$ cat src/rtl/arb2_merge.sv
// Two-input packet merge: a round-robin arbiter that locks onto a port for a whole
// packet and feeds a single registered output stage (one beat per cycle at full rate).
module arb2_merge #(
  parameter int DW = 8
) (
  input  logic          clk,
  input  logic          rst,
  input  logic          in0_valid,
  input  logic [DW-1:0] in0_data,
  input  logic          in0_last,
  output logic          in0_ready,
  input  logic          in1_valid,
  input  logic [DW-1:0] in1_data,
  input  logic          in1_last,
  output logic          in1_ready,
  output logic          out_valid,
  output logic [DW-1:0] out_data,
  output logic          out_last,
  output logic          out_src,
  input  logic          out_ready,
  output logic [1:0]    fsm_state
);

  // Handshake: a beat moves on any port exactly in a cycle where its valid and ready
  // are both 1. Ready is only raised for the granted port while it is valid and the
  // output register is empty or draining in the same cycle.
  typedef enum logic [1:0] {
    IDLE  = 2'd0,
    LOCK0 = 2'd1,
    LOCK1 = 2'd2
  } state_t;

  state_t        state;
  logic          last_grant;
  logic          ld;
  logic          grant_any;
  logic          grant_sel;
  logic          accept;
  logic          beat_last;
  logic [DW-1:0] beat_data;

  always_comb begin
    grant_any = 1'b0;
    grant_sel = 1'b0;
    case (state)
      IDLE: begin
        if (in0_valid && in1_valid) begin
          grant_any = 1'b1;
          grant_sel = ~last_grant;
        end else if (in0_valid) begin
          grant_any = 1'b1;
          grant_sel = 1'b0;
        end else if (in1_valid) begin
          grant_any = 1'b1;
          grant_sel = 1'b1;
        end
      end
      LOCK0: begin
        grant_any = 1'b1;
        grant_sel = 1'b0;
      end
      LOCK1: begin
        grant_any = 1'b1;
        grant_sel = 1'b1;
      end
      default: begin
        grant_any = 1'b0;
        grant_sel = 1'b0;
      end
    endcase
  end

  assign ld        = !out_valid || out_ready;
  assign in0_ready = !rst && ld && grant_any && !grant_sel && in0_valid;
  assign in1_ready = !rst && ld && grant_any &&  grant_sel && in1_valid;
  assign accept    = in0_ready || in1_ready;
  assign beat_data = grant_sel ? in1_data : in0_data;
  assign beat_last = grant_sel ? in1_last : in0_last;
  assign fsm_state = state;

  always_ff @(posedge clk) begin
    if (rst) begin
      state      <= IDLE;
      last_grant <= 1'b1;
      out_valid  <= 1'b0;
      out_data   <= '0;
      out_last   <= 1'b0;
      out_src    <= 1'b0;
    end else if (accept) begin
      out_valid  <= 1'b1;
      out_data   <= beat_data;
      out_last   <= beat_last;
      out_src    <= grant_sel;
      last_grant <= grant_sel;
      // A single-beat packet never locks; a continuing packet pins the grant.
      if (beat_last) state <= IDLE;
      else           state <= grant_sel ? LOCK1 : LOCK0;
    end else if (ld) begin
      out_valid <= 1'b0;
    end
  end

endmodule

$ cat config.mk
export PLATFORM = ihp-sg13g2
export DESIGN_NAME = arb2_merge
export DESIGN_NICKNAME = d
export VERILOG_FILES = /design/src/rtl/arb2_merge.sv
export SDC_FILE = /design/constraint.sdc
export NUM_CORES = 1
export LEC_CHECK = 0
export ABC_AREA = 1
export BUFFER_PORTS_ARGS = -buffer_cell sg13g2_buf_4
export CORE_AREA = 30 30 93 96
export DETAILED_ROUTE_END_ITERATION = 8
export DIE_AREA = 0 0 123 126
export GPL_ROUTABILITY_DRIVEN = 0
export GPL_TIMING_DRIVEN = 0
export RECOVER_POWER = 50
export SLEW_MARGIN = 10
export SYNTH_ARGS = -nofsm -noshare
export SYNTH_HDL_FRONTEND = slang
export SYNTH_SLANG_ARGS = --single-unit
$ cat constraint.sdc
create_clock -name clk -period 2.8 [get_ports clk]
set_input_delay 0.7 -clock clk [delete_from_list [all_inputs] [get_ports clk]]
set_output_delay 0.7 -clock clk [all_outputs]
set_load 0.1 [all_outputs]
$ cat ihp-sg13g2_excerpts/config.mk
# From ihp-sg13g2/config.mk (excerpt)
# The design's config.mk overrides what is set with ?=.
export DONT_USE_CELLS += \
sg13g2_lgcp_1 \
sg13g2_sighold \
sg13g2_slgcp_1 \
sg13g2_dfrbp_2
export CORE_MARGIN ?= 17.5
export PLACE_DENSITY ?= 0.65
export MIN_ROUTING_LAYER    ?= Metal2
export MAX_ROUTING_LAYER    ?= Metal5
$ cat ihp-sg13g2_excerpts/tech.lef
# From ihp-sg13g2/lef/sg13g2_tech.lef (excerpt)
LAYER Metal1
  TYPE ROUTING ;
  DIRECTION HORIZONTAL ;
  PITCH 0.42 ;
  WIDTH 0.16 ;
END Metal1
LAYER Metal2
  TYPE ROUTING ;
  DIRECTION VERTICAL ;
  PITCH 0.48 ;
  WIDTH 0.20 ;
END Metal2
LAYER Metal3
  TYPE ROUTING ;
  DIRECTION HORIZONTAL ;
  PITCH 0.42 ;
  WIDTH 0.20 ;
END Metal3
LAYER Metal4
  TYPE ROUTING ;
  DIRECTION VERTICAL ;
  PITCH 0.48 ;
  WIDTH 0.20 ;
END Metal4
LAYER Metal5
  TYPE ROUTING ;
  DIRECTION HORIZONTAL ;
  PITCH 0.42 ;
  WIDTH 0.20 ;
END Metal5
# From ihp-sg13g2/lef/sg13g2_stdcell.lef (excerpt)
SITE CoreSite
  CLASS CORE ;
  SIZE 0.48 BY 3.78 ;
END CoreSite
$ cat ihp-sg13g2_excerpts/setRC.tcl
# From ihp-sg13g2/setRC.tcl (excerpt)
# kohm/um and pF/um, for estimates until the routed wires are extracted.
set_layer_rc -layer Metal2 -resistance 2.53519E-03 -capacitance 1.69121E-04
set_layer_rc -layer Metal3 -resistance 1.54329E-03 -capacitance 1.82832E-04
set_layer_rc -layer Metal4 -resistance 6.31424E-04 -capacitance 1.66454E-04
set_layer_rc -layer Metal5 -resistance 6.84051E-04 -capacitance 8.57431E-05
set_wire_rc -signal -resistance 2.07259E-03 -capacitance 1.73072E-04
set_wire_rc -clock -resistance 2.48603E-03 -capacitance 1.44812E-04
$ cat ihp-sg13g2_excerpts/cells.lib
/* Excerpt of the cell library that the flow read, with its values unchanged. It holds, for a
   selection of cell families, the type with the most instances after synthesis. It also covers part
   of the worst setup path after layout. Delay tables are given for some arcs of that path.
   Everything else is left out. */
/* ihp-sg13g2/lib/sg13g2_stdcell_typ_1p20V_25C.lib */
library (sg13g2_stdcell_typ_1p20V_25C) {
  delay_model : table_lookup;
  capacitive_load_unit (1,pf);
  leakage_power_unit : "1pW";
  time_unit : "1ns";
  voltage_unit : "1V";
  nom_temperature : 25;
  nom_voltage : 1.2;
  operating_conditions (sg13g2_stdcell_typ_1p20V_25C) {
    process : 1;
    temperature : 25;
    voltage : 1.2;
  }
  lu_table_template (TIMING_DELAY_7x7ds1) {
    variable_1 : input_net_transition;
    variable_2 : total_output_net_capacitance;
  }
  cell (sg13g2_dfrbpq_1) {
    area : 48.9888;
    cell_leakage_power : 510.516;
    pin (Q) {
      direction : "output";
      function : "IQ";
    }
    pin (CLK) {
      direction : "input";
      capacitance : 0.00276968;
      rise_capacitance : 0.00296935;
      fall_capacitance : 0.00253673;
    }
    pin (D) {
      direction : "input";
      capacitance : 0.00141962;
      rise_capacitance : 0.00140953;
      fall_capacitance : 0.00142972;
    }
    pin (RESET_B) {
      direction : "input";
      capacitance : 0.00508666;
      rise_capacitance : 0.00509659;
      fall_capacitance : 0.00507838;
    }
    ff (IQ,IQN) {
      clear : "RESET_B'";
      clocked_on : "CLK";
      next_state : "D";
    }
  }
  cell (sg13g2_inv_1) {
    area : 5.4432;
    pin (Y) {
      direction : "output";
      function : "!(A)";
      timing () {
        related_pin : "A";
        timing_sense : negative_unate;
        timing_type : combinational;
        cell_fall (TIMING_DELAY_7x7ds1) {
          index_1 ("0.0186, 0.0966, 0.174, 0.3294, 0.6408, 1.263, 2.5074");
          index_2 ("0.001, 0.0234, 0.039, 0.0648, 0.108, 0.18, 0.3");
          values ( \
            "0.0198838, 0.0721482, 0.106608, 0.163526, 0.258838, 0.417664, 0.68239", \
            "0.0396842, 0.11785, 0.155482, 0.21366, 0.309006, 0.467732, 0.732414", \
            "0.0504068, 0.151895, 0.196172, 0.259858, 0.357974, 0.517016, 0.781368", \
            "0.0639681, 0.20284, 0.259958, 0.33725, 0.447722, 0.613551, 0.87889", \
            "0.0825663, 0.278092, 0.355484, 0.457674, 0.59548, 0.788178, 1.07181", \
            "0.10692, 0.382434, 0.493138, 0.633677, 0.820791, 1.06594, 1.40599", \
            "0.138582, 0.518518, 0.678865, 0.883179, 1.1421, 1.4823, 1.92415" \
          );
        }
      }
    }
    pin (A) {
      direction : "input";
      capacitance : 0.00286745;
      rise_capacitance : 0.0029192;
      fall_capacitance : 0.00281571;
    }
  }
  cell (sg13g2_nand2_1) {
    area : 7.2576;
    cell_leakage_power : 81.2456;
    pin (Y) {
      direction : "output";
      function : "!(A*B)";
    }
    pin (A) {
      direction : "input";
      capacitance : 0.00288593;
      rise_capacitance : 0.00292764;
      fall_capacitance : 0.00284422;
    }
    pin (B) {
      direction : "input";
      capacitance : 0.00297812;
      rise_capacitance : 0.00309603;
      fall_capacitance : 0.0028602;
    }
  }
  cell (sg13g2_nand2_2) {
    area : 10.8864;
    pin (Y) {
      direction : "output";
      function : "!(A*B)";
      timing () {
        related_pin : "A";
        timing_sense : negative_unate;
        timing_type : combinational;
        cell_fall (TIMING_DELAY_7x7ds1) {
          index_1 ("0.0186, 0.0966, 0.174, 0.3294, 0.6408, 1.263, 2.5074");
          index_2 ("0.001, 0.0468, 0.078, 0.1296, 0.216, 0.36, 0.6");
          values ( \
            "0.027759, 0.128487, 0.194985, 0.3049, 0.488909, 0.795165, 1.30555", \
            "0.0486642, 0.169885, 0.237191, 0.347275, 0.531201, 0.837848, 1.34838", \
            "0.0604594, 0.205843, 0.277278, 0.388975, 0.572965, 0.879277, 1.39052", \
            "0.0763355, 0.262417, 0.345925, 0.467489, 0.655471, 0.962134, 1.4726", \
            "0.099341, 0.346731, 0.452737, 0.598365, 0.809961, 1.12933, 1.64114", \
            "0.131764, 0.467953, 0.607116, 0.796369, 1.05556, 1.42464, 1.97195", \
            "0.178595, 0.631576, 0.82412, 1.07624, 1.41814, 1.88283, 2.53313" \
          );
        }
      }
    }
    pin (A) {
      direction : "input";
      capacitance : 0.00559162;
      rise_capacitance : 0.00568422;
      fall_capacitance : 0.00549903;
    }
    pin (B) {
      direction : "input";
      capacitance : 0.00571313;
      rise_capacitance : 0.00595231;
      fall_capacitance : 0.00547395;
    }
  }
  cell (sg13g2_nor2b_1) {
    area : 9.072;
    cell_leakage_power : 130.258;
    pin (Y) {
      direction : "output";
      function : "!(A+!B_N)";
    }
    pin (A) {
      direction : "input";
      capacitance : 0.00292348;
      rise_capacitance : 0.00299738;
      fall_capacitance : 0.00284958;
    }
    pin (B_N) {
      direction : "input";
      capacitance : 0.00226593;
      rise_capacitance : 0.00229613;
      fall_capacitance : 0.00223574;
    }
  }
}
**Word-level counts from Yosys, hierarchy flattened**

Index checks and enable logic that the tools add are counted.

- Bits of input ports: 23
- Bits in writable memories: 0
- Bits in latches: 0
- Flip-flop bits (word level): 14
- Memory bits (read-only): 0
- Memories: 0

- Shift operators: 0
- Bitwise gates (word level): 1
- Add/subtract/negate cells: 0
- Div/mod/pow operators: 0
- Equality and inequality tests: 2
- Mux-type cells: 13
- $lt $le $gt $ge: 0
- Reduce and logical (&&, ||, !) cells: 15
- $mul: 0

Operators by type and width:

| operator | count |
|---|---|
| 2-to-1 mux 1 bit | 8 |
| 2-to-1 mux 8 bit | 1 |
| logical AND 1 bit | 7 |
| 2-to-1 mux 2 bit | 2 |
| one-hot mux 1 bit (2 select lines) | 2 |
| zero test 1 bit | 3 |
| == test 2 x 1 -> 1 bit (second input constant) | 1 |
| == test 2 bit (second input constant) | 1 |
| zero test 2 bit | 1 |
| logical OR 1 bit | 2 |
| nonzero test 2 bit | 1 |
| OR reduction 2 bit | 1 |
| inverter 1 bit | 1 |

**Depth between registers and ports, before layout**

- Word-level depth: 9
- Gate-level depth with buffers: 9
- Mapped depth without buffers: 9

**Worst setup path before layout**

Ideal clock, no wire load.

- Kind: input port to output port
- Start: in out_ready
- End: out in0_ready
- Slack: 0.656 ns
- Stages: 7
- Data arrival time: 1.444 ns
- Path through: inv_1 -> nand2_1 -> nand3_1 -> nor2b_1 -> nand2_2 -> buf_2 -> inv_1

- Word-level cells in the longest chain between the ends: 5

RTL lines:

| item | line | source |
|---|---|---|
| start: declaration | 20 | `input logic out_ready,` |
| logical OR 1 bit | 73 | `assign ld = !out_valid \|\| out_ready;` |
| logical AND 1 bit (4 in a row) | 74 | `assign in0_ready = !rst && ld && grant_any && !grant_sel && in0_valid;` |
| end: declaration | 11 | `output logic in0_ready,` |

No other way between the ends.

**Worst setup path after layout**

- Start: in in1_valid
- End: out in1_ready

- Word-level cells in the longest chain between the ends: 7
- Elaborated cells on any way between the ends: 11
- Classes of those cells: mux: 7; reduce/logical: 4

RTL lines:

| item | line | source |
|---|---|---|
| start: declaration | 12 | `input logic in1_valid,` |
| 2-to-1 mux 1 bit | 53 | `end else if (in1_valid) begin` |
| 2-to-1 mux 1 bit | 50 | `end else if (in0_valid) begin` |
| 2-to-1 mux 1 bit | 47 | `if (in0_valid && in1_valid) begin` |
| one-hot mux 1 bit (2 select lines) | 45 | `case (state)` |
| logical AND 1 bit (2 in a row) | 75 | `assign in1_ready = !rst && ld && grant_any && grant_sel && in1_valid;` |
| logical AND 1 bit * | 75 |  |
| end: declaration | 15 | `output logic in1_ready,` |

Every way passes the cells marked *; elsewhere a longest branch is shown, timed or not.

**Use of the excerpt's cells after synthesis**

Instances and area:

| library cell | count | total area (um^2) |
|---|---|---|
| nand2_1 | 23 | 166.9 |
| nor2b_1 | 19 | 172.4 |
| dfrbpq_1 | 14 | 685.8 |
| inv_1 | 5 | 27.2 |
| nand2_2 | 4 | 43.5 |
| other types (12) | 39 | 386.5 |
| total | 104 | 1482.4 |

**Cell delays on the worst setup path of the routed design**

Loads are pin plus wire capacitance. Wire resistance can move a delay away from a plain table lookup.

- Kind: input port to output port
- Input arrival: 0.7000 ns

Arc by arc:

| library cell | arc | edges | wire delay to the input (ns) | input slew (ns) | fanout | load (pF) | cell delay (ns) |
|---|---|---|---|---|---|---|---|
| buf_4 | A->X | rise->rise | 0.0001 | 0.0002 | 2 | 0.0063 | 0.0653 |
| inv_1 | A->Y | rise->fall | 0.0000 | 0.0233 | 1 | 0.0062 | 0.0335 |
| a21oi_2 | A2->Y | fall->rise | 0.0000 | 0.0253 | 1 | 0.0070 | 0.0712 |
| nand2_2 | A->Y | rise->fall | 0.0000 | 0.0608 | 2 | 0.0106 | 0.0625 |
| buf_1 | A->X | fall->fall | 0.0001 | 0.0489 | 8 | 0.0421 | 0.1626 |
| inv_2 | A->Y | fall->rise | 0.0004 | 0.1349 | 2 | 0.0070 | 0.0514 |
| nand2_1 | B->Y | rise->fall | 0.0000 | 0.0407 | 4 | 0.0205 | 0.1260 |
| inv_1 | A->Y | fall->rise | 0.0002 | 0.1300 | 2 | 0.0121 | 0.0924 |
| buf_4 | A->X | rise->rise | 0.0000 | 0.0755 | 1 | 0.1036 | 0.1836 |

- Data arrival time: 1.5514 ns
- Required time: 2.1000 ns
- Slack: 0.5486 ns

==> flow_metrics.tcl <==
set metrics [dict create \
    syn_inst 104 \
    wire_per_inst_um 23.3 \
    synth_mux_area_frac 0 \
    yosys_warnings 1 \
    maxSlewHeadroom 0.825 \
    final_cell_mix "buf_4 (25), nand2_1 (24), buf_1 (20)" \
    synth_comb_area_leader "simple AND/OR/NAND/NOR gates" \
    io_buffers 37 \
    cts-root-buf "buf_2" \
    fp.coreArea_um2 4010 \
    final_nets 188 \
    antenna_found_initial 0 \
    start_util 0.370 \
    synth-seq-cells 14 \
    tap_cells 0 \
    remaining_drc_errors 0 \
    grt.total_usage 0.0346 \
    finClkSkew_ns 0.00117 \
    ant_nets 0 \
    powerDensity_nw_per_um2 237 \
    drive_gt1_frac 0.227 \
    h-tree-depth 1 \
    syn_to_final_growth_pct 40.8 \
    syn_avg_cell_area_um2 14.3 \
    crit_fanout 8 \
    swShare 0.281 \
    clockBufferDepth 2 \
    hold_slack_ns 0.308 \
    pre_cts_slack_ns 0.553 \
    grt_pass1_wl_um 5720 \
    hold_viol 0 \
    placed_cell_area_um2 2160 \
    firstDrtPassIters 4 \
    hold_buffers 0 \
    dr_total_vias 758 \
    synth_cell_type_count 17 \
    design_area_um2 2090 \
    ios 38 \
    p_seq_frac 0.589 \
    grt_max_degree 9 \
    crit_buf_inv 6 \
    slowest_stage "buf_4" \
    ys_seq_area_frac 0.463 \
    path_clk_slew_ns 0.08 \
    reg2reg_slack_ns 1.42 \
    slew_viol_final 0 \
    worstMarginPinSlew_ns 0.440 \
    synth_compound_area_frac 0.0710 \
    drt_iter0_drc 19 \
    synth-simple-area-share 0.390 \
    finalSetupTns_ns 0 \
    comb_power_share 0.286 \
    cp_data_required_time_ns 2.10 \
    hp-class "reg -> reg" \
    dieArea_um2 15500 \
    setup_viol 0 \
    internal-power_uw 355 \
    clkSinkCount 14 \
    numCtsBuffers 3 \
    critical_path.top_delay_family "buffers and inverters" \
    dpl.hpwl_um 3240 \
    status "complete, no violations" \
    clock_latency_ns 0.17 \
    rsz0062_at_grt "false" \
    cp_cell_sequence "buf_4 > inv_1 > a21oi_2 > nand2_2 > buf_1 > inv_2 > nand2_1 > inv_1 > buf_4" \
    arrival_ns 1.55 \
    max_cap_viol_count 0 \
    fp.dieW_um 123 \
    n_antenna_cell 0 \
    cts_setup_buffers 0 \
    slowest_delay_ns 0.18 \
    viasPerCell 4.65 \
    die_h_um 126 \
    fmax_mhz 444 \
    grt_pass1_vias 810 \
    final_common_cell "buf_4" \
    post_synth_xor_area_fraction 0 \
    wirelength_um 3800 \
    peakVddDrop_mv 1.64 \
    crit_path_start_kind "input pin" \
    cts_tree "built" \
    p_leak_nw 128 \
    p_sw_uw 139 \
    min_period_ns 2.25 \
    pwr-share-clk 0.125 \
    cts.repair.resized 0 \
    critPathKind "in -> out" \
    fin_ws_ns 0.549 \
    rows 17 \
    syn-cell-area_um2 1480 \
    timing.final.crit_share 0.804 \
    worst_setup_path_end_kind "output pin" \
    grt_overflow_total 0 \
    drv_fanout 0 \
]
[cell families after synthesis]
logic type             after synthesis
and+or+nand+nor                     66
DFF                                 14
other                                1
buffers and inverters               12
AOI/OAI and AO/OA                   11
[tightest hold or removal path: stages (launching register included)]
cell and delay, ns:
dfrbpq_1 0.20, nand2_1 0.04, a21oi_1 0.05
[cell usage after synthesis]
cell type,count,area (um^2)
a21oi_1,10,90.7
a21oi_2,1,14.5
buf_1,1,7.26
buf_2,2,18.1
buf_4,1,14.5
buf_8,1,23.6
dfrbpq_1,14,686
inv_1,5,27.2
inv_2,2,14.5
nand2_1,23,167
nand2_2,4,43.5
nand2b_1,2,18.1
nand3_1,5,45.4
nand3b_1,7,88.9
nor2_1,6,43.5
nor2b_1,19,172
tiehi,1,7.26
[sequential cells by signal (all words and copies together), names as in the netlist]
register	count
fsm_state	2
out_last	1
last_grant	1
out_valid	1
out_data	8
out_src	1
[per-stage QoR]
step / utilization / power [mW] / instances
finish: 0.520 / 0.495 / 163
global route: 0.520 / 0.515 / 163
CTS: 0.545 / 0.512 / 163
detailed placement: 0.538 / 0.452 / 160
global placement: 0.527 / 0.447 / 154
floorplan: - / 0.400 / 117
[final cells by class]
class | count | area, um^2
Fill cell | 257 | 1920
Sequential cell | 14 | 686
Multi-Input combinational cell | 77 | 680
Timing Repair Buffer | 43 | 486
Tie cell | 14 | 102
Buffer | 5 | 63.5
Inverter | 7 | 41.7
Clock buffer | 3 | 27.2
[metal layers]
metal / up-vias / GRT usage / wire (um)
Metal1: 443 / - / -
Metal2: 303 / 0.0866 / 1940
Metal3: 12 / 0.0556 / 1790
Metal4: 0 / 0 / 69
Metal5: - / 0 / 0
[path summary, 6_finish.rpt]
| kind | start | to | cells past startpoint |
|---|---|---|---|
| max | in1_valid | in1_ready | 9 |
| min | out_src | out_src | 2 |
| max reg2reg | fsm_state[1] | out_data[0] | 11 |
| min reg2reg | out_src | out_src | 2 |
[power groups by stage]
stage / combinational (mW) / clock [mW] / sequential, mW
2_1_floorplan: 0.0519 / 0 / 0.348
6_report: 0.141 / 0.0620 / 0.291
4_1_cts: 0.154 / 0.0666 / 0.292
5_1_grt: 0.153 / 0.0715 / 0.291
3_3_place_gp: 0.149 / 0 / 0.298
3_5_place_dp: 0.154 / 0 / 0.298
Note: power is estimated with default switching activity, not from simulation.
